### src/rtl/dmni_br_rx_queue.sv
// Broadcast-receive queue: N_CH circular FIFOs of {payload, seq_source, ksvc} read via a small MMR window.
// Optional macro DMNI_BR_DROP_CNT_EN: drop mode with saturating DROP_CNT instead of backpressure.
module dmni_br_rx_queue #(
    parameter int PAYLOAD_W = 16,
    parameter int SEQ_W     = 16,
    parameter int KSVC_W    = 4,
    parameter int DEPTH     = 4,
    parameter int N_CH      = 2,
    localparam int CH_W     = (N_CH > 1) ? $clog2(N_CH) : 1,
    localparam int PKT_W    = PAYLOAD_W + SEQ_W + KSVC_W
) (
    input  logic             clk_i,
    input  logic             rst_ni,
    input  logic             rx_valid_i,
    output logic             rx_ready_o,
    input  logic [CH_W-1:0]  rx_ch_i,
    input  logic [PKT_W-1:0] rx_data_i,
    input  logic             mmr_en_i,
    input  logic             mmr_we_i,
    input  logic [4:0]       mmr_addr_i,
    input  logic [31:0]      mmr_data_i,
    output logic [31:0]      mmr_data_o,
    output logic             irq_o
);

    localparam int PTR_W = $clog2(DEPTH);
    localparam int CNT_W = PTR_W + 1;

    localparam logic [4:0] ADDR_HEAD    = 5'h00;
    localparam logic [4:0] ADDR_PAYLOAD = 5'h04;
    localparam logic [4:0] ADDR_IRQ_EN  = 5'h08;
    localparam logic [4:0] ADDR_STATUS  = 5'h0C;
    localparam logic [4:0] ADDR_DROP    = 5'h10;

    logic [PKT_W-1:0] mem_q    [N_CH][DEPTH];
    logic [PKT_W-1:0] mem_d    [N_CH][DEPTH];
    logic [PTR_W-1:0] wr_ptr_q [N_CH];
    logic [PTR_W-1:0] wr_ptr_d [N_CH];
    logic [PTR_W-1:0] rd_ptr_q [N_CH];
    logic [PTR_W-1:0] rd_ptr_d [N_CH];
    logic [CNT_W-1:0] cnt_q    [N_CH];
    logic [CNT_W-1:0] cnt_d    [N_CH];

    logic [2:0]       sel_q, sel_d;
    logic [N_CH-1:0]  irq_en_q, irq_en_d;
    logic [31:0]      rdata_q, rdata_d;
    logic             irq_q, irq_d;

    logic [N_CH-1:0]  nonempty, full, rx_hit, sel_hit;
    logic             rx_ch_ok, rx_full_sel, accept;
    logic             head_ne;
    logic [PKT_W-1:0] head_pkt;
    logic             mmr_rd, mmr_wr, pop;

`ifdef DMNI_BR_DROP_CNT_EN
    logic [15:0]      drop_cnt_q, drop_cnt_d;
    logic             drop;
`endif

    // Upper write-data bits beyond the register fields have no destination.
    logic unused_wdata;
    assign unused_wdata = ^mmr_data_i;

    always_comb begin
        nonempty    = '0;
        full        = '0;
        rx_hit      = '0;
        sel_hit     = '0;
        head_ne     = 1'b0;
        head_pkt    = '0;
        for (int c = 0; c < N_CH; c++) begin
            nonempty[c] = (cnt_q[c] != '0);
            full[c]     = (cnt_q[c] == CNT_W'(DEPTH));
            rx_hit[c]   = (rx_ch_i == CH_W'(c));
            sel_hit[c]  = (sel_q == 3'(c));
            if (sel_hit[c]) begin
                head_ne  = nonempty[c];
                head_pkt = mem_q[c][rd_ptr_q[c]];
            end
        end
        rx_ch_ok    = |rx_hit;
        rx_full_sel = |(rx_hit & full);
    end

    assign mmr_rd = mmr_en_i && !mmr_we_i;
    assign mmr_wr = mmr_en_i && mmr_we_i;
    assign pop    = mmr_rd && (mmr_addr_i == ADDR_PAYLOAD) && head_ne;
    assign accept = rx_valid_i && rx_ch_ok && !rx_full_sel;

`ifdef DMNI_BR_DROP_CNT_EN
    assign rx_ready_o = 1'b1;
    assign drop       = rx_valid_i && !accept;
`else
    // Invalid channels report ready so the sender never stalls on a packet nobody will take.
    assign rx_ready_o = !rx_full_sel;
`endif

    always_comb begin
        mem_d    = mem_q;
        wr_ptr_d = wr_ptr_q;
        rd_ptr_d = rd_ptr_q;
        cnt_d    = cnt_q;
        for (int c = 0; c < N_CH; c++) begin
            if (accept && rx_hit[c]) begin
                mem_d[c][wr_ptr_q[c]] = rx_data_i;
                wr_ptr_d[c]           = wr_ptr_q[c] + 1'b1;
            end
            if (pop && sel_hit[c]) begin
                rd_ptr_d[c] = rd_ptr_q[c] + 1'b1;
            end
            case ({accept && rx_hit[c], pop && sel_hit[c]})
                2'b10:   cnt_d[c] = cnt_q[c] + CNT_W'(1);
                2'b01:   cnt_d[c] = cnt_q[c] - CNT_W'(1);
                default: cnt_d[c] = cnt_q[c];
            endcase
        end
    end

    always_comb begin
        sel_d    = sel_q;
        irq_en_d = irq_en_q;
        if (mmr_wr && (mmr_addr_i == ADDR_HEAD)) begin
            for (int c = 0; c < N_CH; c++) begin
                if (mmr_data_i[2:0] == 3'(c)) begin
                    sel_d = mmr_data_i[2:0];
                end
            end
        end
        if (mmr_wr && (mmr_addr_i == ADDR_IRQ_EN)) begin
            irq_en_d = mmr_data_i[N_CH-1:0];
        end
        irq_d = |(nonempty & irq_en_q);
    end

    always_comb begin
        rdata_d = rdata_q;
        if (mmr_rd) begin
            rdata_d = '0;
            case (mmr_addr_i)
                ADDR_HEAD: begin
                    rdata_d[31]    = head_ne;
                    rdata_d[26:24] = sel_q;
                    if (head_ne) begin
                        rdata_d[KSVC_W-1:0] = head_pkt[KSVC_W-1:0];
                    end
                end
                ADDR_PAYLOAD: begin
                    if (head_ne) begin
                        rdata_d = 32'(head_pkt[PKT_W-1:KSVC_W]);
                    end
                end
                ADDR_IRQ_EN: rdata_d[N_CH-1:0] = irq_en_q;
                ADDR_STATUS: begin
                    rdata_d[N_CH-1:0]   = nonempty;
                    rdata_d[N_CH+7:8]   = full;
                end
`ifdef DMNI_BR_DROP_CNT_EN
                ADDR_DROP:   rdata_d[15:0] = drop_cnt_q;
`endif
                default:     rdata_d = '0;
            endcase
        end
    end

`ifdef DMNI_BR_DROP_CNT_EN
    // A drop in the same cycle as the clearing write is counted after the clear.
    always_comb begin
        drop_cnt_d = drop_cnt_q;
        if (mmr_wr && (mmr_addr_i == ADDR_DROP)) begin
            drop_cnt_d = drop ? 16'd1 : 16'd0;
        end else if (drop && (drop_cnt_q != 16'hFFFF)) begin
            drop_cnt_d = drop_cnt_q + 16'd1;
        end
    end

    always_ff @(posedge clk_i or negedge rst_ni) begin
        if (!rst_ni) begin
            drop_cnt_q <= '0;
        end else begin
            drop_cnt_q <= drop_cnt_d;
        end
    end
`endif

    always_ff @(posedge clk_i or negedge rst_ni) begin
        if (!rst_ni) begin
            for (int c = 0; c < N_CH; c++) begin
                wr_ptr_q[c] <= '0;
                rd_ptr_q[c] <= '0;
                cnt_q[c]    <= '0;
            end
            sel_q    <= '0;
            irq_en_q <= '0;
            rdata_q  <= '0;
            irq_q    <= 1'b0;
        end else begin
            wr_ptr_q <= wr_ptr_d;
            rd_ptr_q <= rd_ptr_d;
            cnt_q    <= cnt_d;
            sel_q    <= sel_d;
            irq_en_q <= irq_en_d;
            rdata_q  <= rdata_d;
            irq_q    <= irq_d;
        end
    end

    // Entry storage carries no reset; occupancy is tracked by the counters alone.
    always_ff @(posedge clk_i) begin
        mem_q <= mem_d;
    end

    assign mmr_data_o = rdata_q;
    assign irq_o      = irq_q;

endmodule

### config.mk
export PLATFORM = asap7
export DESIGN_NAME = dmni_br_rx_queue
export DESIGN_NICKNAME = d
export VERILOG_FILES = /design/src/rtl/dmni_br_rx_queue.sv
export SDC_FILE = /design/constraint.sdc
export NUM_CORES = 1
export LEC_CHECK = 0
export BUFFER_PORTS_ARGS = -buffer_cell BUFx2_ASAP7_75t_R
export CAP_MARGIN = 0
export CORE_UTILIZATION = 40
export CORNER = TC
export CTS_BUF_LIST = BUFx16f_ASAP7_75t_R
export DETAILED_ROUTE_END_ITERATION = 8
export GPL_TIMING_DRIVEN = 0
export SLEW_MARGIN = 20
export SYNTH_ARGS = -nofsm -noshare
export SYNTH_HDL_FRONTEND = slang
export SYNTH_SLANG_ARGS = --single-unit
### constraint.sdc
# times in ps, capacitances in fF
create_clock -name clk_i -period 375 [get_ports clk_i]
set_clock_uncertainty 5 [all_clocks]
set_input_delay 93.75 -clock clk_i [delete_from_list [all_inputs] [get_ports clk_i]]
set_output_delay 93.75 -clock clk_i [all_outputs]
set_load 1 [all_outputs]
== Word-level counts from Yosys, hierarchy flattened ==
Cells that the tools add are included.
Operators by class
  add/sub/neg operators: 8
  order comparisons: 6
  equality and inequality tests: 11
  muxes and demuxes: 30
  bitwise operators: 7
  reduce and logical (&&, ||, !) cells: 26
Operators with widths (number)
  144-bit bitwise mux: 2
  36-bit 2-to-1 mux: 8
  36-bit binary-select mux with 2-bit select: 2
  36-bit demux with 2-bit select: 2
  32-bit 2-to-1 mux: 1
  3-bit case mux with 2 select lines: 3
  14-bit 2-to-1 mux: 1
  1-bit logical AND: 13
  3-bit greater-or-equal comparator, second input constant: 4
  4-bit 2-to-1 mux: 3
  2-bit inverter with 3-bit output: 4
  5-bit by 4-bit equality test with 1-bit output, second input constant: 2
  2-bit by 1-bit adder with 2-bit output, second input constant: 4
  2-bit case mux with 2 select lines: 2
  2-bit case mux with 4 select lines: 1
  3-bit by 1-bit adder with 3-bit output, second input constant: 2
  3-bit by 1-bit equality test with 1-bit output, second input constant: 2
  3-bit equality test, second input constant: 2
  3-bit logical NOT: 2
  3-bit by 1-bit < comparator with 1-bit output, second input constant: 2
  3-bit 2-to-1 mux: 2
  2-bit nonzero test: 3
  3-bit nonzero test: 2
  3-bit by 1-bit subtractor with 3-bit output, second input constant: 2
  other kinds (11): 17
Word-level totals
  register bits: 340
  input bits: 79
  word-level logic and storage cells: 106

== Depth between registers and ports, before layout ==
Gate-level depths: netlist of run 1.
  depth after elaboration: 8
  depth in mapped cells: 8
  gate-level depth less buffers: 6

== Worst setup path after synthesis of run 1 ==
No wires, ideal clock.
  kind: input to register
  from: in mmr_addr_i[1]
  to: reg rdata_q[7] (netlist: mmr_data_o[7])
  library setup time: 18.4 ps
  arrival time: 285.3 ps
  required time: 351.6 ps
  setup slack: 66.2 ps
  stages on the path: 7
  buffers on the path: 1
  cell sequence: NOR3x1 > AND3x1 > AND5x2 > AND2x2 > BUFx6f > OA211x2 > OR3x2
Between the ends
  longest elaborated chain between the ends: 2
Ends and longest elaborated chain
  start, declared: line 20  | input logic [4:0] mmr_addr_i,
  5-bit by 3-bit equality test with 1-bit output: line 139  | case (mmr_addr_i)
  4-bit 2-to-1 mux: line 139
  end signal, assigned: line 202  | rdata_q <= rdata_d;
  end, declared: line 46  | logic [31:0] rdata_q, rdata_d;
Every way passes these cells.
A chain may end at the register's enable or synchronous reset.

== Final worst setup path of run 1 ==
  from: reg cnt_q[0] in the netlist's numbering
  to: out rx_ready_o
Between the ends
  longest elaborated chain between the ends: 4
Ends and longest elaborated chain
  start, declared: line 41  | logic [CNT_W-1:0] cnt_q [N_CH];
  start signal, assigned: line 199  | cnt_q <= cnt_d;
  3-bit equality test: line 73  | full[c] = (cnt_q[c] == CNT_W'(DEPTH));
  2-bit bitwise AND: line 82  | rx_full_sel = |(rx_hit & full);
  2-bit OR reduction: line 82
  1-bit logical NOT: line 95  | assign rx_ready_o = !rx_full_sel;
  end, declared: line 15  | output logic rx_ready_o,
Every way passes these cells.

==> flow_metrics.py, run 1 <==
metrics = {
    "outcome": {
        "status": "completed",
    },
    "logic_synthesis": {
        "async_flop_share_pct": 15.29,
        "synth-seq-cells": 340,
        "yosys.area.top_type_share_pct": 37.36,
        "synth_cells": 1715,
        "synth_seq_area_share_pct": 46.12,
        "synth_cell_types": 37,
        "synth_top_area_cell": "DFFHQNx1",
        "yosysWarningCount": 1,
        "avgSynthCellArea_um2": 0.1311,
        "synth_flop_cell": "DFFHQNx1",
        "ys_top_cells_by_area": "DFFHQNx1, AO21x1, NOR2x1, DFFASRHQNx1, OA211x2",
        "synth_area_um2": 224.8,
    },
    "floorplan": {
        "std_cell_rows": 87,
        "core_area_um2": 555.6,
        "die-area_um2": 660.9,
        "pin_count": 113,
        "start_util_pct": 40.46,
        "die_w_um": 25.71,
        "dieHeight_um": 25.71,
    },
    "timing": {
        "max_freq_mhz": 2828,
        "tightest_slew_ps": 98.32,
        "min_period_ps": 353.7,
        "hold_viol": 0,
        "max_slew_margin_pct": 69.27,
        "finalSetupViolations": 0,
        "grt_setup_unrepaired": "no",
        "drv_slew": 0,
        "tns_ps": 0,
        "period_share_pct": 94.31,
    },
    "grt": {
        "grt_usage_pct": 10.40,
        "grt_pass1_wl_um": 8500,
        "grt_max_degree": 25,
        "grt_pass1_vias": 14040,
        "overflow": 0,
    },
    "drt": {
        "m4WireLength_um": 447,
        "wl_m2_um": 2432,
        "m3_length_um": 2897,
        "drt_wl_total_um": 5887,
        "viasPerCell": 7.691,
        "ant_nets": 0,
        "detail_route.wl_per_cell_um": 2.856,
        "dr.pass1.iters": 4,
        "num_vias": 15850,
        "drtIter0Drc": 360,
        "remaining_drc_errors": 0,
    },
    "worst_setup_path": {
        "crit_required_ps": 276,
        "crit_path_end_kind": "output pin",
        "rrSetupSlack_ps": 23,
        "critPathKind": "reg -> out",
        "startpoint_type": "flop",
        "crit_arrival_ps": 255,
        "worstRegToRegCells": 6,
        "r2r_start": "rd_ptr_q[3]",
        "r2r_end": "mmr_data_o[27]",
        "cp_max_fo": 6,
    },
    "place": {
        "gp_congestion": 0.5788,
        "post-dp-hpwl_um": 4138,
        "dpl_cell_area_um2": 238.7,
        "io_buffers": 83,
    },
    "final_layout": {
        "n_fill_cell": 2796,
        "drive_above_1_share_pct": 24.64,
        "syn2layout_area_growth_pct": 9.799,
        "stdcell_area_um2": 246.8,
        "diodes": 0,
        "nets": 1952,
    },
    "pwr": {
        "p_leak_nw": 206.1,
        "vdd.ir_drop.worst_v": 0.004521,
        "power_density_mw_per_mm2": 19870,
    },
    "clocking": {
        "hold_buffers": 0,
        "clock_path_buffers": 3,
        "clkLatencyLatePin_ps": 75,
        "cts_resized": 0,
        "htreeDepth": 1,
        "cts_tree": "built",
        "cts.clk_slew.worst_paths_ps": 16,
        "cts_buffers": 20,
        "cts_root_buffer": "BUFx16f",
        "cts_setup_buffers": 0,
        "clock_sinks": 340,
    },
    "job": {
        "maxCapViolCount": 0,
    },
    "hold_path": {
        "hold_class": "in -> async",
    },
}
## worst max-delay path by stage
| stage | start | cells after the start | slack (ps) | endpoint |
|---|---|---|---|---|
| after global placement | mmr_addr_i[1] | 7 | -4 | mmr_data_o[17] |
| after detailed placement | mmr_addr_i[1] | 7 | -1 | mmr_data_o[17] |
| after global routing | cnt_q[0] | 4 | 13 | rx_ready_o |
| final | cnt_q[0] | 4 | 21 | rx_ready_o |
| after floorplan | mmr_addr_i[1] | 7 | 66 | mmr_data_o[7] |
| after CTS | rd_ptr_q[3] | 6 | 11 | mmr_data_o[27] |
## power breakdown
| group | internal [mW] | switching [mW] | leakage, nW | total [mW] |
|---|---|---|---|---|
| sequential | 1.95 | 0.377 | 74.7 | 2.33 |
| combinational | 0.966 | 0.790 | 119 | 1.76 |
| clock | 0.432 | 0.390 | 12.5 | 0.822 |
| total | 3.35 | 1.56 | 206 | 4.90 |
## sequential cells by signal (all words and copies together) (netlist names)
name,flops
irq_en_q,2
rd_ptr_q,4
mem_q,288
irq_o,1
wr_ptr_q,4
sel_q,3
cnt_q,6
mmr_data_o,32
## metrics by stage
stage	worst slack [ps]	power [mW]	cells	util (%)	hold slack [ps]
after floorplan	66.23	3.847	1766	-	58.34
final	21.34	4.904	2061	44.43	25.77
after CTS	11.08	4.902	2061	44.43	19.28
after global placement	-3.559	4.083	2023	42.87	59.99
after detailed placement	-1.094	4.100	2025	42.96	59.92
after global routing	12.99	5.051	2061	44.43	25.88
## per-layer routing
| layer | track usage (%) | up-vias | part of all wire [%] |
|---|---|---|---|
| M6 | 0 | 0 | 0 |
| M5 | 1.350 | 0 | 1.9 |
| M3 | 21.90 | 868 | 49 |
| M4 | 1.673 | 96 | 7.6 |
| M1 | - | 5911 | - |
| M2 | 25.38 | 8977 | 41 |
| M7 | 0 | - | 0 |
## cell usage in the layout, fill, tap and decap left out, types with 19 or more instances in the layout
cell type	count
BUFx16f	23
BUFx2	147
OAI21x1	23
INVx1	183
DFFHQNx1	288
BUFx6f	19
DFFASRHQNx1	52
NOR2x1	292
TIEHIx1	52
OA211x2	100
OR2x2	22
AO21x1	356
NAND2x1	109
OA21x2	40
BUFx3	23
AND2x2	34
## cell families after synthesis
group | count (synthesis) | synth area share (%)
AOI/OAI and AO/OA | 556 | 24.41
and+or+nand+nor | 507 | 20.18
DFF | 340 | 46.12
buffers and inverters | 296 | 8.191
xor gates and xnor gates | 15 | 1.070
other | 1 | 0.01946
## final cells by class
type	count	area, um2	area share, %
flip-flops and latches	340	103.7	42.01
multi-input cells	1078	102.7	41.59
plain buffers	115	10.50	4.253
inverters	181	7.932	3.213
clock buffers	23	7.377	2.989
repair buffers	85	6.546	2.652
well taps	174	5.074	2.056
tie cells	52	2.274	0.9214
clock inverters	13	0.7873	0.3190
## cells in the mapped netlist, types with 2 or more instances
master / instances
AND2x2: 34
AND3x1: 16
AND3x4: 2
AND4x1: 2
AO21x1: 356
AO21x2: 5
AO221x1: 17
AO222x2: 8
AO22x1: 5
BUFx2: 64
BUFx3: 23
BUFx4f: 9
BUFx6f: 19
DFFASRHQNx1: 52
DFFHQNx1: 288
INVx1: 181
NAND2x1: 109
NAND3x1: 3
NOR2x1: 292
OA211x2: 100
OA21x2: 40
OAI21x1: 23
OR2x2: 22
OR3x1: 12
OR4x1: 8
XNOR2x2: 13
XOR2x2: 2
## worst max-delay path, stage by stage, from the launching register on
cell	delay (ps)
DFFASRHQNx1	81
NAND2x1	28
OR2x2	31
OA21x2	24
BUFx2	18
Note: power is estimated with default switching activity, not from simulation.
==> inputs of run 2 (changes only) <==
- CELL_PAD_IN_SITES_DETAIL_PLACEMENT: unset -> 1
- CELL_PAD_IN_SITES_GLOBAL_PLACEMENT: unset -> 2
- CORE_UTILIZATION: 40 -> 41
- PLACE_DENSITY_LB_ADDON: unset -> 0.1
- REMOVE_ABC_BUFFERS: unset -> 1
==> run 2 against run 1 <==
  * Combinational power about the same
  * Largest power group unchanged
  * Clock power decreased by 7.2%
  * Critical endpoint is now mmr_data_o[4]
  * Flip-flop and latch count unchanged
==> flow_metrics.py, run 2 (synthesis gave the netlist of run 1 again) <==
metrics = {
    "outcome": {
        "status": "completed",
    },
    "drt": {
        "ant_nets": 0,
        "dr.pass1.iters": 3,
        "drt_wl_total_um": 4908,
        "viasPerCell": 7.139,
        "detail_route.wl_per_cell_um": 2.398,
        "num_vias": 14610,
        "remaining_drc_errors": 0,
        "drtIter0Drc": 307,
    },
    "worst_setup_path": {
        "startpoint_type": "flop",
        "crit_path_end_kind": "flop",
        "critPathKind": "reg -> reg",
        "rrSetupSlack_ps": 9,
        "crit_required_ps": 435,
        "crit_arrival_ps": 426,
        "cp_max_fo": 23,
    },
    "floorplan": {
        "std_cell_rows": 86,
        "dieHeight_um": 25.42,
        "start_util_pct": 41.41,
        "pin_count": 113,
        "core_area_um2": 542.9,
        "die-area_um2": 646.0,
        "die_w_um": 25.42,
    },
    "final_layout": {
        "largest-register": "mem_q",
        "n_fill_cell": 3400,
        "mostFrequentLayoutCells": "AO21x1, NOR2x1, DFFHQNx1",
        "nets": 1941,
        "diodes": 0,
        "multi_input_area_um2": 103.1,
        "drive_above_1_share_pct": 24.37,
        "final-seq-area_um2": 103.7,
        "syn2layout_area_growth_pct": 11.54,
        "final_common_cell": "AO21x1",
        "largest_reg_flops": 288,
        "fin_util_pct": 46.19,
    },
    "grt": {
        "overflow": 0,
        "grt_usage_pct": 9.140,
        "grt_pass1_wl_um": 7581,
        "grt_pass1_vias": 13920,
        "grt_max_degree": 31,
    },
    "clocking": {
        "htreeDepth": 1,
        "hold_buffers": 0,
        "cts_buffers": 20,
        "clock_path_buffers": 3,
        "cts_root_buffer": "BUFx16f",
        "clock_sinks": 340,
        "cts.clk_slew.worst_paths_ps": 17,
        "cts_tree": "built",
        "clkLatencyLatePin_ps": 76,
    },
    "timing": {
        "hold_viol": 0,
        "drv_slew": 0,
        "period_share_pct": 97.59,
        "finalSetupViolations": 0,
        "tightest_slew_ps": 117.3,
        "min_period_ps": 366.0,
        "max_freq_mhz": 2733,
        "max_slew_margin_pct": 63.36,
    },
    "pwr": {
        "power_mw": 4.853,
        "vdd.ir_drop.worst_v": 0.004770,
        "p_leak_nw": 219.2,
        "power_density_mw_per_mm2": 19350,
    },
    "place": {
        "post-dp-hpwl_um": 3471,
        "gp_congestion": 0.5297,
        "io_buffers": 83,
    },
    "job": {
        "maxCapViolCount": 0,
    },
    "hold_path": {
        "hold_class": "in -> async",
    },
}
-- run 2: changes by cell type in the layout (fill, tap and decap cells not counted), moves of 4 or more --
| cell | previous run | this run |
|---|---|---|
| BUFx6f | 19 | 90 |
| INVx1 | 183 | 187 |
| BUFx4f | 9 | 0 |
| AND3x1 | 16 | 8 |
| AND3x2 | 1 | 6 |
| BUFx2 | 147 | 83 |
| BUFx3 | 23 | 12 |
-- run 2: through the flow --
stage	hold slack, ps	worst slack [ps]	TNS [ps]	area [um2]	std cells
finish	17.23	9.041	0	250.8	2047
global route	14.20	-1.263	-1.263	250.8	2047
CTS	14.00	1.525	0	249.4	2036
detailed placement	60.10	-48.12	-1710	241.3	1997
global placement	59.85	-518.0	-81704	227.6	1906
floorplan	58.34	-350.2	-41406	216.5	1651
-- run 2: report_power, final --
part	switching (mW)	internal, mW	total [mW]
Clock	0.383	0.380	0.763
Sequential	0.369	1.95	2.32
Combinational	0.748	1.02	1.77
Total	1.50	3.35	4.85
-- run 2: timing repair --
item                                    4_1_cts  5_1_grt
gates resized for setup                       6        7
pin swaps                                     0        2
setup buffers                                 4        8
endpoints found under the setup margin       56       50
-- run 2: layout make-up --
type | count | share of cell area (%)
Timing Repair Buffer | 189 | 8.460
Tie cell | 52 | 0.9070
Multi-Input combinational cell | 1078 | 41.11
Tap cell | 172 | 2.000
Clock inverter | 15 | 0.4361
Clock buffer | 20 | 2.558
Sequential cell | 340 | 41.35
Inverter | 181 | 3.180
-- run 2: worst paths after layout --
path | depth (start not counted) | from | endpoint
max reg2reg | 6 | sel_q[0] | mmr_data_o[4]
max in group asynchronous | 3 | rst_ni | mmr_data_o[3]
min reg2reg | 2 | mem_q[221] | mem_q[221]
min | 1 | rst_ni | mmr_data_o[5]
max | 6 | sel_q[0] | mmr_data_o[4]
min in group clk_i | 2 | mmr_data_i[1] | irq_en_q[1]
-- run 2: critical path: stages (launching register included) --
cell and delay [ps]:
DFFASRHQNx1 87, AND3x4 51, AND2x4 23, OA21x2 42, AND3x4 58, AO222x2 56, AO21x1 23
-- run 2: per-layer routing --
metal  GRT usage [%]  vias up  wire [um]
M1                 -     5888          -
M2             23.17     8288       2295
M3             18.28      358       2290
M4             1.443       78        202
M5             1.585        2        116
M6                 0        0          3
M7                 0        -          0
==> inputs of run 3 (changes only) <==
- CORE_UTILIZATION: 41 -> 42
- CTS_BUF_LIST: BUFx16f_ASAP7_75t_R -> BUFx4_ASAP7_75t_R BUFx8_ASAP7_75t_R
==> run 3 against run 2 <==
  * Hold slack better by 11 ps
  * Power up 5.1%
  * Wire length grew 1.2%
  * Global-route usage grew 0.26 points
  * Clock-buffer cell count grew 57
  * Largest cell class unchanged
  * Highest routed layer is now M5
==> flow_metrics.py, run 3 (synthesis gave the netlist of run 1 again) <==
metrics = {
    "pwr": {
        "power_density_mw_per_mm2": 19980,
        "pwr-share-seq_pct": 45.5,
        "vdd.ir_drop.worst_v": 0.004083,
        "comb_power_share_pct": 34.8,
        "p_leak_nw": 224.3,
        "pwr-share-clk_pct": 19.7,
        "intPower_mw": 3.583,
        "switching_power_mw": 1.516,
        "swShare_pct": 29.73,
    },
    "worst_setup_path": {
        "crit_start": "sel_q[1]",
        "critical_path.max_stage_delay_ps": 81,
        "r2r_start": "sel_q[1]",
        "crit_chain": "AND3x4 -> AND2x4 -> OA21x2 -> AND3x4 -> AO222x2 -> AO21x2",
        "crit_top_cell": "AND3x4",
        "crit_path_end_kind": "flop",
        "startpoint_type": "flop",
        "critPathKind": "reg -> reg",
        "cp_max_fo": 23,
        "endpoint": "mmr_data_o[21]",
        "r2r_end": "mmr_data_o[21]",
        "crit_required_ps": 449,
        "crit_arrival_ps": 442,
        "rrSetupSlack_ps": 7,
        "worstRegToRegCells": 6,
        "slowest_stage": "DFFASRHQNx1",
    },
    "clocking": {
        "clkLatencyLatePin_ps": 86,
        "cts.clk_slew.worst_paths_ps": 15,
        "cts_buffers": 44,
        "clock_path_buffers": 3,
        "cts_tree": "built",
        "clock_sinks": 340,
        "htreeDepth": 2,
        "cts_root_buffer": "BUFx8",
    },
    "hold_path": {
        "hold_class": "in -> reg",
        "holdPathStages": 2,
    },
    "final_layout": {
        "final_common_cell": "AO21x1",
        "drive_above_1_share_pct": 26.50,
        "diodes": 0,
        "syn2layout_area_growth_pct": 13.50,
        "stdcell_count": 2091,
        "largest-register": "mem_q",
        "nets": 1965,
        "fin_util_pct": 48.22,
        "largest_reg_flops": 288,
        "mostFrequentLayoutCells": "AO21x1, NOR2x1, DFFHQNx1",
    },
    "timing": {
        "max_slew_margin_pct": 36.47,
        "min_period_ps": 368.2,
        "tightest_slew_ps": 203.3,
        "max_freq_mhz": 2716,
        "hold_viol": 0,
        "finalSetupViolations": 0,
        "grt_setup_unrepaired": "no",
        "drv_slew": 0,
        "period_share_pct": 98.17,
    },
    "grt": {
        "grt_pass1_vias": 14070,
        "overflow": 0,
        "grt_max_degree": 53,
        "grt_pass1_wl_um": 7634,
        "grt_usage_pct": 9.404,
    },
    "floorplan": {
        "dieHeight_um": 25.14,
        "pin_count": 113,
        "die-area_um2": 631.8,
        "std_cell_rows": 85,
        "core_area_um2": 529.2,
        "die_w_um": 25.14,
        "start_util_pct": 42.48,
    },
    "drt": {
        "drt_wl_total_um": 4967,
        "num_vias": 15000,
        "remaining_drc_errors": 0,
        "dr.pass1.iters": 3,
        "drtIter0Drc": 280,
        "viasPerCell": 7.172,
        "m4WireLength_um": 257,
        "ant_nets": 0,
        "wl_m2_um": 2301,
        "detail_route.wl_per_cell_um": 2.375,
        "m3_length_um": 2273,
    },
    "job": {
        "maxCapViolCount": 0,
    },
    "place": {
        "io_buffers": 83,
        "placed_cells": 1994,
        "gp_congestion": 0.5245,
        "post-dp-hpwl_um": 3399,
    },
    "outcome": {
        "status": "completed",
    },
}
## run 3: changes by cell type in the layout (fill, tap and decap cells not counted), moves of 2 or more
| cell | before | now |
|---|---|---|
| AND3x1 | 8 | 10 |
| INVx2 | 5 | 2 |
| BUFx3 | 12 | 14 |
| INVx1 | 187 | 179 |
| BUFx4 | 0 | 20 |
| BUFx16f | 21 | 0 |
| BUFx8 | 0 | 57 |
## run 3: power by group through the flow
| stage | clock network [mW] | logic [mW] | registers (mW) |
|---|---|---|---|
| floorplan | 0 | 1.44 | 2.38 |
| global placement | 0 | 1.58 | 2.40 |
| global route | 1.06 | 1.88 | 2.35 |
| CTS | 1.02 | 1.76 | 2.33 |
| finish | 1.00 | 1.78 | 2.32 |
| detailed placement | 0 | 1.74 | 2.36 |
## run 3: final cells by class
class | count | area (um2)
well taps | 170 | 4.957
clock buffers | 77 | 12.01
flip-flops and latches | 340 | 103.7
fillers | 3391 | 274.0
inverters | 181 | 7.961
tie cells | 52 | 2.274
multi-input cells | 1078 | 102.9
repair buffers | 189 | 21.02
clock inverters | 4 | 0.2916
## run 3: worst min path at each step
stage                     slack [ps]          end           from
after floorplan                   58   mem_q[216]     mem_q[216]
after global placement            60   mem_q[244]     mem_q[244]
after detailed placement          60   mem_q[216]     mem_q[216]
after CTS                         23  irq_en_q[1]  mmr_data_i[1]
after global routing              22  irq_en_q[1]  mmr_data_i[1]
final                             28  irq_en_q[1]  mmr_data_i[1]
## run 3: through the flow
| step | hold slack, ps | cell area (um2) | setup TNS [ps] | power (mW) | setup slack [ps] |
|---|---|---|---|---|---|
| after floorplan | 58.34 | 216.5 | -41406 | 3.816 | -350.2 |
| after global placement | 59.73 | 227.6 | -81368 | 3.984 | -523.6 |
| after detailed placement | 59.84 | 241.0 | -1899 | 4.103 | -49.97 |
| after CTS | 23.12 | 253.8 | 0 | 5.107 | 3.693 |
| after global routing | 21.62 | 255.2 | 0 | 5.287 | 3.792 |
| final | 27.95 | 255.2 | 0 | 5.099 | 6.847 |
## run 3: worst max-delay path: cells and delay by family (launching register included)
kind            cells  cell delay [ps]
simple gates        3              127
compound gates      3              127
flops               1               81
## run 3: timing repair
item,4_1_cts,5_1_grt
hold buffers,0,0
setup buffers,4,9
setup endpoints to repair,61,41
endpoints found under the hold margin,0,0
resized for setup,7,2
## run 3: per-layer routing
metal	global-route usage, %	part of all wire [%]
M2	23.45	46
M3	18.24	46
M4	1.983	5.2
M5	2.237	2.7
M6	0	0
M7	0	0
